===== config.mk =====
export PLATFORM = ihp-sg13g2
export DESIGN_NAME = fpu_issue_queue
export DESIGN_NICKNAME = d
export VERILOG_FILES = /design/src/rtl/fpu_issue_queue.sv
export SDC_FILE = /design/constraint.sdc
export NUM_CORES = 1
export LEC_CHECK = 0
export ABC_AREA = 1
export BUFFER_PORTS_ARGS = -buffer_cell sg13g2_buf_2
export CAP_MARGIN = 20
export CORE_MARGIN = 22
export CORE_UTILIZATION = 30
export DETAILED_ROUTE_END_ITERATION = 6
export PLACE_DENSITY = 0.54
export SYNTH_ARGS = -nofsm -noshare
export SYNTH_HDL_FRONTEND = slang
export SYNTH_SLANG_ARGS = --single-unit

===== constraint.sdc =====
create_clock -name clk_i -period 1.31 [get_ports clk_i]
set_input_delay 0.0655 -clock clk_i [delete_from_list [all_inputs] [get_ports clk_i]]
set_output_delay 0.0655 -clock clk_i [all_outputs]
set_load 0.005 [all_outputs]

===== src/rtl/fpu_issue_queue.sv =====
// fpu_issue_queue: request FIFO -> EX register -> WB register around an external
// combinational bfloat16 fpu. One op per cycle, full backpressure from the response side.
// Optional build macro FPU_ISSUE_PERF_EN adds saturating perf_ops_o / perf_ovf_o counters.

module fpu_issue_queue #(
  parameter int unsigned DEPTH = 4,
  parameter int unsigned AW    = 2
) (
  input  logic          clk_i,
  input  logic          rst_ni,
  input  logic          flush_i,
  input  logic          req_valid_i,
  output logic          req_ready_o,
  input  logic [3:0]    req_op_i,
  input  logic [15:0]   req_in1_i,
  input  logic [15:0]   req_in2_i,
  output logic [3:0]    fpu_op_o,
  output logic [15:0]   fpu_in1_o,
  output logic [15:0]   fpu_in2_o,
  input  logic [15:0]   fpu_out_i,
  input  logic          fpu_overflow_i,
  output logic          rsp_valid_o,
  input  logic          rsp_ready_i,
  output logic [15:0]   rsp_data_o,
  output logic          rsp_overflow_o,
  output logic          rsp_illegal_o,
  output logic [AW:0]   count_o
`ifdef FPU_ISSUE_PERF_EN
  ,
  output logic [31:0]   perf_ops_o,
  output logic [15:0]   perf_ovf_o
`endif
);

  localparam logic [AW:0] FullCount = (AW + 1)'(DEPTH);
  localparam logic [15:0] IllegalNaN = 16'h7FC0;

  typedef struct packed {
    logic [3:0]  op;
    logic [15:0] in1;
    logic [15:0] in2;
  } req_t;

  req_t          mem_q [DEPTH];
  req_t          head;
  logic [AW-1:0] rd_ptr_q, wr_ptr_q;
  logic [AW:0]   count_q;
  logic          ex_valid_q, wb_valid_q;
  logic          push, pop, wb_free, ex_free, ex_illegal, rsp_fire;

  // Full FIFO never accepts, even if the head leaves this same cycle
  assign req_ready_o = (count_q != FullCount) & ~flush_i;
  assign push        = req_valid_i & req_ready_o;
  assign wb_free     = ~wb_valid_q | rsp_ready_i;
  assign ex_free     = ~ex_valid_q | wb_free;
  assign pop         = ex_free & (count_q != '0);
  assign head        = mem_q[rd_ptr_q];
  assign ex_illegal  = (fpu_op_o == 4'b0000) | ((fpu_op_o & (fpu_op_o - 4'd1)) != 4'b0000);
  assign rsp_fire    = wb_valid_q & rsp_ready_i;
  assign count_o     = count_q;
  assign rsp_valid_o = wb_valid_q;

  // Storage array: only written on push, entries are qualified by count_q
  always_ff @(posedge clk_i) begin
    if (push) begin
      mem_q[wr_ptr_q] <= {req_op_i, req_in1_i, req_in2_i};
    end
  end

  // FIFO pointers and occupancy; pointers wrap naturally at 2**AW
  always_ff @(posedge clk_i or negedge rst_ni) begin
    if (!rst_ni) begin
      rd_ptr_q <= '0;
      wr_ptr_q <= '0;
      count_q  <= '0;
    end else if (flush_i) begin
      rd_ptr_q <= '0;
      wr_ptr_q <= '0;
      count_q  <= '0;
    end else begin
      if (push) wr_ptr_q <= wr_ptr_q + 1'b1;
      if (pop)  rd_ptr_q <= rd_ptr_q + 1'b1;
      unique case ({push, pop})
        2'b10:   count_q <= count_q + 1'b1;
        2'b01:   count_q <= count_q - 1'b1;
        default: count_q <= count_q;
      endcase
    end
  end

  // EX stage: operand registers hold when idle, ex_valid_q qualifies them
  always_ff @(posedge clk_i or negedge rst_ni) begin
    if (!rst_ni) begin
      ex_valid_q <= 1'b0;
      fpu_op_o   <= '0;
      fpu_in1_o  <= '0;
      fpu_in2_o  <= '0;
    end else if (flush_i) begin
      ex_valid_q <= 1'b0;
    end else if (pop) begin
      ex_valid_q <= 1'b1;
      fpu_op_o   <= head.op;
      fpu_in1_o  <= head.in1;
      fpu_in2_o  <= head.in2;
    end else if (wb_free) begin
      ex_valid_q <= 1'b0;
    end
  end

  // WB stage: capture fpu result, substitute quiet NaN for non-one-hot ops
  always_ff @(posedge clk_i or negedge rst_ni) begin
    if (!rst_ni) begin
      wb_valid_q     <= 1'b0;
      rsp_data_o     <= '0;
      rsp_overflow_o <= 1'b0;
      rsp_illegal_o  <= 1'b0;
    end else if (flush_i) begin
      wb_valid_q <= 1'b0;
    end else if (ex_valid_q && wb_free) begin
      wb_valid_q <= 1'b1;
      if (ex_illegal) begin
        rsp_data_o     <= IllegalNaN;
        rsp_overflow_o <= 1'b0;
        rsp_illegal_o  <= 1'b1;
      end else begin
        rsp_data_o     <= fpu_out_i;
        rsp_overflow_o <= fpu_overflow_i;
        rsp_illegal_o  <= 1'b0;
      end
    end else if (wb_free) begin
      wb_valid_q <= 1'b0;
    end
  end

`ifdef FPU_ISSUE_PERF_EN
  // Saturating handshake counters; a delivery during flush still counts
  always_ff @(posedge clk_i or negedge rst_ni) begin
    if (!rst_ni) begin
      perf_ops_o <= '0;
      perf_ovf_o <= '0;
    end else if (rsp_fire) begin
      if (perf_ops_o != '1) perf_ops_o <= perf_ops_o + 1'b1;
      if (rsp_overflow_o && (perf_ovf_o != '1)) perf_ovf_o <= perf_ovf_o + 1'b1;
    end
  end
`else
  logic unused_fire;
  assign unused_fire = rsp_fire;
`endif

endmodule


==> flow_summary.yaml, run 1 <==
final_layout:
  fin_util_pct: 38.4
  area_growth_syn_to_layout_pct: 26.3
  final_nets: 1419
  multi_input_area_um2: 5260
  diodes: 0
  final_cells: 1362
  seq_area_um2: 10100
  drive_above_1_share_pct: 15.1
  fill_cells: 3526
detailed_routing:
  wire_per_inst_um: 23.6
  vias: 7178
  via_per_inst: 5.27
  drc: 0
  routed_wirelength_um: 32100
  ant_nets: 0
  first_iter_violations: 238
  dr.pass1.iters: 4
pwr:
  netSwitchingPower_mw: 5.45
  power_density_nw_per_um2: 1100
  p_comb_share_pct: 21.6
  internal-power_mw: 18.0
  p_seq_share_pct: 56.1
  vdd_ir_drop_max_mv: 9.79
  swShare_pct: 23.2
  power_leakage_nw: 2250
  p_clk_share_pct: 22.3
critical_path:
  r2r_setup_slack_ns: 0.1
  ff2ff_path_depth: 8
  criticalPathCategory: "flip-flop to flip-flop"
  r2r-start: "count_o[0]"
  path_max_fanout: 8
  crit_required_ns: 1.48
  worstReg2RegEnd: "mem_q[3][7]"
  cp-startpoint: "count_o[0]"
  crit_end: "mem_q[3][7]"
  arrival_ns: 1.38
  endpoint_kind: "flip-flop"
  start_kind: "flip-flop"
die:
  num_rows: 62
  start_util_pct: 30.4
  die_area_um2: 78900
  fp.dieH_um: 281
  n_tap_cell: 0
  io_pins: 117
  die_x_um: 281
  core-area_um2: 55500
logic_synthesis:
  synth_top_cell_area_share_pct: 60.2
  seq_area_frac_synth_pct: 60.2
  ys.flop_type: "dfrbpq_1"
  synth_area_leader_cell: "dfrbpq_1"
  avgSynthCellArea_um2: 17.3
  synth_area_um2: 16800
  synth.area.top_cells: "dfrbpq_1 60%, o21ai_1 14%, nand2_1 7.2%"
  synth_cells: 972
  synthDistinctLibCells: 24
  yosys_warnings: 1
  synth-seq-cells: 207
placed_design:
  dp_hpwl_um: 24400
  place.gp.congestion: 0.551
  dpl.cell_count: 1287
  port_buffers: 116
sta:
  relSlewSlack_pct: 90.9
  skew_ns: 0.0136
  period_needed_ns: 1.21
  maxSlewViolCount: 0
  finalCritPeriodShare_pct: 92.5
  max_freq_ghz: 0.825
  finalSetupViolCount: 0
  fin_hold_ws_ns: 0.0145
  hold_viol_final: 0
  drv_fanout: 0
  worst_pin_slew_ns: 0.228
clock_network:
  numCtsBuffers: 31
  h-tree-depth: 2
  clkSinkCount: 207
  clockBufferDepth: 3
  clk_latency_ns: 0.31
  clockRootBuffer: "buf_8"
  tritoncts: "built"
  clk_pin_slew_ns: 0.03
grt:
  grt-ovfl-total: 0
  grt_max_degree: 9
  grt_pass1_wl_um: 50600
  antenna_found_initial: 0
  grt_pass1_vias: 7639
  grt_usage_pct: 5.33
status:
  outcome: "completed"
run:
  drv_cap: 0
worst_hold_path:
  hold_class: "primary input to flip-flop"
[cell usage after synthesis, types with 2 or more instances]
master    number
mux2_1        33
dfrbpq_1     207
nand3_1        9
nor2_2         3
buf_1         21
xor2_1         2
inv_1        114
inv_2          2
nor2_1        42
a22oi_1       10
nand2_1      167
nand2_2        3
nor3_1         2
buf_2          8
buf_4         29
buf_8          6
o21ai_1      266
a21oi_1       42
[critical path, cell delays in order, from the launching register on]
cell,delay (ns)
dfrbpq_2,0.21
nor2_2,0.07
nand2_2,0.04
nand3_1,0.15
inv_1,0.08
nand3_1,0.16
buf_2,0.15
buf_2,0.12
o21ai_1,0.10
[metrics by stage]
step	worst slack, ns	setup TNS, ns	area (um^2)	power (mW)
2_1_floorplan	0.328	0	17900	16.2
3_3_place_gp	0.0956	0	19200	18.2
3_5_place_dp	0.0169	0	19200	18.3
4_1_cts	0.0355	0	21200	23.6
5_1_grt	-0.00108	-0.00108	21300	24.8
6_report	0.0979	0	21300	23.5
[cell usage in the layout (no fill, tap or decap), types with 4 or more instances in the layout]
master	netlist	final
a22oi_1	10	10
tiehi	1	144
nand3_1	9	9
buf_1	21	84
nand2_2	3	4
a21oi_1	42	42
o21ai_1	266	266
buf_4	29	11
buf_2	8	141
inv_1	114	115
mux2_1	33	33
dfrbpq_1	207	205
dlygate4sd3_1	0	33
buf_16	0	28
nand2_1	167	166
nor2_1	42	42
buf_8	6	13
[cell families (layout without fill, tap and decap cells)]
| group | after synthesis | in the layout | share of synthesized area (%) |
|---|---|---|---|
| AOI/OAI and AO/OA | 319 | 319 | 17.3 |
| and+or+nand+nor | 228 | 228 | 10.1 |
| DFF | 207 | 207 | 60.2 |
| buffers and inverters | 181 | 428 | 8.55 |
| muxes | 33 | 33 | 3.55 |
| xor gates and xnor gates | 3 | 3 | 0.258 |
| other | 1 | 144 | 0.0431 |
[routing by layer]
| metal | routed length, um | vias up | global-route usage [%] |
|---|---|---|---|
| Metal3 | 15700 | 41 | 9.47 |
| Metal2 | 16200 | 3154 | 12.1 |
| Metal4 | 214 | 0 | 0 |
| Metal5 | 0 | - | 0 |
| Metal1 | - | 3983 | - |
[power groups by stage]
stage | clock [mW] | combinational (mW) | sequential [mW]
floorplan | 0 | 3.25 | 13.0
global placement | 0 | 4.95 | 13.2
detailed placement | 0 | 5.04 | 13.2
CTS | 5.34 | 5.13 | 13.2
global route | 5.57 | 5.81 | 13.4
finish | 5.23 | 5.07 | 13.2
[layout make-up]
class / instances / area share [%]
clock buffer: 33 / 6.52
tie: 144 / 4.91
multi-input combinational: 583 / 24.7
sequential: 207 / 47.7
timing repair buffer: 277 / 13.0
clock inverter: 1 / 0.0256
inverter: 117 / 3.07
[registers in the layout, indices dropped and copies added (netlist names)]
register / count
count_o: 3
ex_valid_q: 1
fpu_in1_o: 16
fpu_in2_o: 16
fpu_op_o: 4
mem_q: 144
rd_ptr_q: 2
rsp_data_o: 16
rsp_illegal_o: 1
rsp_overflow_o: 1
rsp_valid_o: 1
wr_ptr_q: 2
[timing repair]
action	4_1_cts	5_1_grt
resized for setup	1	17
setup endpoints to repair	2	64
setup buffers	0	8
endpoints found under the hold margin	60	0
hold buffers	33	0
pin swaps	0	0
[how the worst min path moves through the flow]
stage                                 to  cells after the start     startpoint  slack (ns)
after detailed placement   rsp_data_o[7]                      3   fpu_out_i[7]        0.24
after global routing        mem_q[0][20]                      3   req_in1_i[4]       0.003
after global placement    rsp_data_o[14]                      3  fpu_out_i[14]        0.24
after CTS                   mem_q[2][17]                      3   req_in1_i[1]       0.001
final                        mem_q[3][5]                      3   req_in2_i[5]        0.01
after floorplan               count_o[0]                      0         rst_ni        0.16
(Power assumes the default switching activity.)
==> run 2, diff against run 1 <==
--- a/config.mk
+++ b/config.mk
@@ -8,6 +8,7 @@
 export ABC_AREA = 1
 export BUFFER_PORTS_ARGS = -buffer_cell sg13g2_buf_2
 export CAP_MARGIN = 20
+export CORE_ASPECT_RATIO = 0.9
 export CORE_MARGIN = 22
 export CORE_UTILIZATION = 30
 export DETAILED_ROUTE_END_ITERATION = 6
==> flow_summary.yaml, run 2 (synthesis results as in run 1) <==
grt:
  grt-ovfl-total: 0
  grt_usage_pct: 5.53
  grt_pass1_wl_um: 51300
  antenna_found_initial: 0
  metal4_usage_pct: 0
  use_metal3_pct: 10.2
  grt_busiest_layer: "Metal2"
  grt_max_degree: 9
  metal2_usage_pct: 12.1
  grt_pass1_vias: 7737
die:
  start_util_pct: 30.3
  n_tap_cell: 0
  num_rows: 59
  fp.dieH_um: 269
  die_area_um2: 79000
  io_pins: 117
  core-area_um2: 55700
  die_x_um: 294
critical_path:
  crit_family: "buffers and inverters"
  start_kind: "primary input"
  cp_slowest_stage_delay_ns: 0.37
  path_common_cell: "buf_4"
  slowest_stage: "dlygate4sd3_1"
  worst-path-buf-inv: 8
  arrival_ns: 1.38
  ff2ff_path_depth: 10
  path_depth: 11
  criticalPathCategory: "primary input to flip-flop"
  path_cells: "dlygate4sd3_1 -> buf_4 -> inv_8 -> nand3_1 -> buf_4 -> inv_1 -> nand3_1 -> buf_1 -> buf_4 -> buf_2 -> o21ai_1"
  path_max_fanout: 8
  endpoint_kind: "flip-flop"
  crit_required_ns: 1.48
sta:
  drv_fanout: 0
  fin_hold_ws_ns: 0.0233
  hold_viol_final: 0
  maxSlewViolCount: 0
  max_freq_ghz: 0.823
  period_needed_ns: 1.21
  tns_ns: 0
  worst_pin_slew_ns: 0.252
  skew_ns: 0.00884
  relSlewSlack_pct: 90.0
  finalSetupViolCount: 0
  finalCritPeriodShare_pct: 92.7
worst_hold_path:
  whs_path_depth: 3
  hold_class: "primary input to flip-flop"
pwr:
  vdd_ir_drop_max_mv: 17.0
  power_leakage_nw: 2260
  power_density_nw_per_um2: 1100
clock_network:
  tritoncts: "built"
  clkSinkCount: 207
  clk_pin_slew_ns: 0.03
  clockBufferDepth: 3
  clk_latency_ns: 0.30
  numCtsBuffers: 31
  clockRootBuffer: "buf_8"
  h-tree-depth: 2
final_layout:
  final_cells: 1371
  final_common_cell: "o21ai_1"
  diodes: 0
  fill_cells: 3511
  area_growth_syn_to_layout_pct: 27.2
  largest_reg_flops: 144
  mostFrequentLayoutCells: "266 x o21ai_1, 206 x dfrbpq_1, 166 x nand2_1"
  final_nets: 1428
  drive_above_1_share_pct: 15.1
  fin_util_pct: 38.5
  regMostFlops: "mem_q"
detailed_routing:
  drc: 0
  wire_per_inst_um: 24.3
  dr.pass1.iters: 4
  ant_nets: 0
  routed_wirelength_um: 33300
  vias: 7247
  first_iter_violations: 205
  via_per_inst: 5.29
placed_design:
  port_buffers: 116
  place.gp.congestion: 0.530
  dp_hpwl_um: 25200
  dpl.cell_count: 1298
status:
  outcome: "completed"
run:
  drv_cap: 0
## run 2: cell types whose count changed in the layout (fill, tap and decap cells not counted), moves of 2 or more
cell           previous run  this run
dlygate4sd3_1            33        35
buf_16                   28        30
buf_4                    11        14
buf_1                    84        88
## run 2: layer usage
| metal | routed length (um) | vias up |
|---|---|---|
| Metal3 | 17000 | 35 |
| Metal2 | 16200 | 3208 |
| Metal1 | - | 4004 |
| Metal4 | 160 | 0 |
| Metal5 | 0 | - |
## run 2: path summary, 6_finish.rpt
path                                    from       endpoint  slack [ns]
worst max-delay path                 flush_i    mem_q[1][5]         0.1
worst min-delay path            req_in2_i[7]    mem_q[1][7]        0.02
worst max register to register    count_o[0]    mem_q[1][5]        0.12
worst min register to register  mem_q[2][18]   mem_q[2][18]        0.29
max in group asynchronous             rst_ni  rsp_data_o[1]        0.46
min in group asynchronous             rst_ni   fpu_in2_o[8]        0.35
## run 2: cell type report
type,instances,area (um^2),area share (%)
sequential,207,10100,47.3
multi-input combinational,583,5260,24.5
timing repair buffer,286,2940,13.7
clock buffer,33,1390,6.48
tie,144,1050,4.88
inverter,117,653,3.05
clock inverter,1,5.44,0.0254
## run 2: worst register-to-register path, stage delays in order, from the launching register on
cell	delay [ns]
dfrbpq_1	0.18
nor2_2	0.05
nand2_2	0.03
nand3_1	0.08
buf_4	0.10
inv_1	0.05
nand3_1	0.17
buf_1	0.12
buf_4	0.10
buf_2	0.10
o21ai_1	0.09
## run 2: repair_timing
action,in CTS,in global routing
endpoints found under the setup margin,5,18
pin swaps,0,1
resized for setup,0,14
hold endpoints to repair,64,0
setup buffers,1,3
hold buffers,35,0
## run 2: through the flow
step / setup WS (ns) / area [um^2] / total power, mW
after floorplan: 0.328 / 17900 / 16.2
after global placement: 0.0991 / 19400 / 18.4
after detailed placement: -0.0382 / 19400 / 18.5
after CTS: 0.00110 / 21400 / 23.9
after global routing: -0.00189 / 21400 / 25.0
final: 0.0952 / 21400 / 23.6
## run 2: power by group
part,internal [mW],switching [mW]
Combinational,2.51,2.78
Sequential,12.2,0.890
Clock,3.37,1.84
==> run 3, diff against run 2 <==
==> constraint.sdc (replaced) <==
create_clock -name clk_i -period 1.2 [get_ports clk_i]
set_input_delay 0.06 -clock clk_i [delete_from_list [all_inputs] [get_ports clk_i]]
set_output_delay 0.06 -clock clk_i [all_outputs]
set_load 0.005 [all_outputs]
==> flow_summary.yaml, run 3 (synthesis results as in run 1) <==
status:
  outcome: "completed"
detailed_routing:
  wire_per_inst_um: 24.4
  first_iter_violations: 256
  routed_wirelength_um: 33600
  drc: 0
  dr.pass1.iters: 4
  ant_nets: 0
  via_per_inst: 5.28
  vias: 7270
critical_path:
  crit_required_ns: 1.37
  start_kind: "primary input"
  crit_family: "buffers and inverters"
  path_max_fanout: 8
  criticalPathCategory: "primary input to flip-flop"
  arrival_ns: 1.31
  worst-path-buf-inv: 6
  path_cells: "dlygate4sd3_1 -> buf_2 -> inv_8 -> nand3_1 -> buf_4 -> nor2_2 -> nand2_2 -> buf_4 -> buf_2 -> o21ai_1"
  slowest_stage: "dlygate4sd3_1"
  cp_slowest_stage_delay_ns: 0.37
  endpoint_kind: "flip-flop"
sta:
  relSlewSlack_pct: 90.1
  period_needed_ns: 1.14
  finalCritPeriodShare_pct: 95.3
  fin_hold_ws_ns: 0.0207
  skew_ns: 0.00770
  drv_fanout: 0
  finalSetupViolCount: 0
  worst_pin_slew_ns: 0.248
  hold_viol_final: 0
  maxSlewViolCount: 0
  grt_setup_unrepaired: "yes"
  max_freq_ghz: 0.875
die:
  num_rows: 59
  fp.dieH_um: 269
  io_pins: 117
  die_x_um: 294
  n_tap_cell: 0
  start_util_pct: 30.3
  core-area_um2: 55700
  die_area_um2: 79000
grt:
  grt_usage_pct: 5.55
  grt_pass1_wl_um: 51600
  grt-ovfl-total: 0
  antenna_found_initial: 0
  grt_max_degree: 9
  grt_pass1_vias: 7639
run:
  drv_cap: 0
clock_network:
  tritoncts: "built"
  h-tree-depth: 2
  clk_latency_ns: 0.30
  clockRootBuffer: "buf_8"
  clk_pin_slew_ns: 0.03
  clockBufferDepth: 3
  clkSinkCount: 207
  numCtsBuffers: 31
placed_design:
  dp_hpwl_um: 25400
  place.gp.congestion: 0.529
  placed_area_um2: 19400
  port_buffers: 116
final_layout:
  mostFrequentLayoutCells: "266 x o21ai_1, 207 x dfrbpq_1, 164 x nand2_1"
  fin_area_um2: 21700
  area_growth_syn_to_layout_pct: 28.7
  final_common_cell: "o21ai_1"
  drive_above_1_share_pct: 17.2
  diodes: 0
  regMostFlops: "mem_q"
  final_nets: 1434
  largest_reg_flops: 144
worst_hold_path:
  hold_class: "primary input to flip-flop"
pwr:
  vdd_ir_drop_max_mv: 12.4
  power_density_nw_per_um2: 1200
  power_leakage_nw: 2250
  power.total_mw: 25.9
[run 3: worst paths after layout]
kind / end / cells after the start / slack [ns] / start
worst max-delay path: mem_q[2][7] / 10 / 0.06 / flush_i
worst min-delay path: mem_q[2][27] / 3 / 0.02 / req_in1_i[11]
worst max register to register: mem_q[2][7] / 8 / 0.08 / count_o[2]
worst min register to register: mem_q[2][20] / 2 / 0.28 / mem_q[2][20]
max in group asynchronous: rsp_data_o[3] / 4 / 0.40 / rst_ni
min in group asynchronous: fpu_in2_o[8] / 2 / 0.35 / rst_ni
[run 3: tightest hold or removal path, cell delays in order]
cell and delay, ns:
buf_2 0.06, inv_1 0.09, o21ai_1 0.08
[run 3: per-stage QoR]
stage          TNS, ns  utilization, %  setup WS, ns  instances
2_1_floorplan        0               -         0.218       1115
3_3_place_gp         0            34.8        0.0224       1295
3_5_place_dp    -0.270            34.8       -0.0457       1296
4_1_cts              0            38.6        0.0247       1374
5_1_grt        -0.0245            38.9      -0.00966       1377
6_report             0            38.9        0.0568       1377
[run 3: repair_timing]
item / 4_1_cts / 5_1_grt
pin swaps: 0 / 1
hold endpoints to repair: 78 / 0
setup buffers: 2 / 3
setup endpoints to repair: 31 / 111
hold buffers: 42 / 0
resized for setup: 1 / 35
[run 3: area by class of cell]
| type | instances | area, um^2 |
|---|---|---|
| clock buffer | 33 | 1390 |
| clock inverter | 1 | 5.44 |
| fill | 3503 | 34000 |
| inverter | 117 | 653 |
| multi-input combinational | 583 | 5270 |
| sequential | 207 | 10100 |
| tie | 144 | 1050 |
| timing repair buffer | 292 | 3180 |
[run 3: power breakdown]
group,switching (mW),total [mW],internal [mW]
clock,2.03,5.71,3.68
sequential,0.968,14.3,13.4
combinational,3.07,5.88,2.80
total,6.08,25.9,19.8
[run 3: routing by layer]
| layer | global-route usage (%) | routed length, um | vias up |
|---|---|---|---|
| Metal5 | 0 | 0 | - |
| Metal4 | 0 | 223 | 0 |
| Metal3 | 10.3 | 17200 | 33 |
| Metal2 | 12.0 | 16200 | 3232 |
| Metal1 | - | - | 4005 |
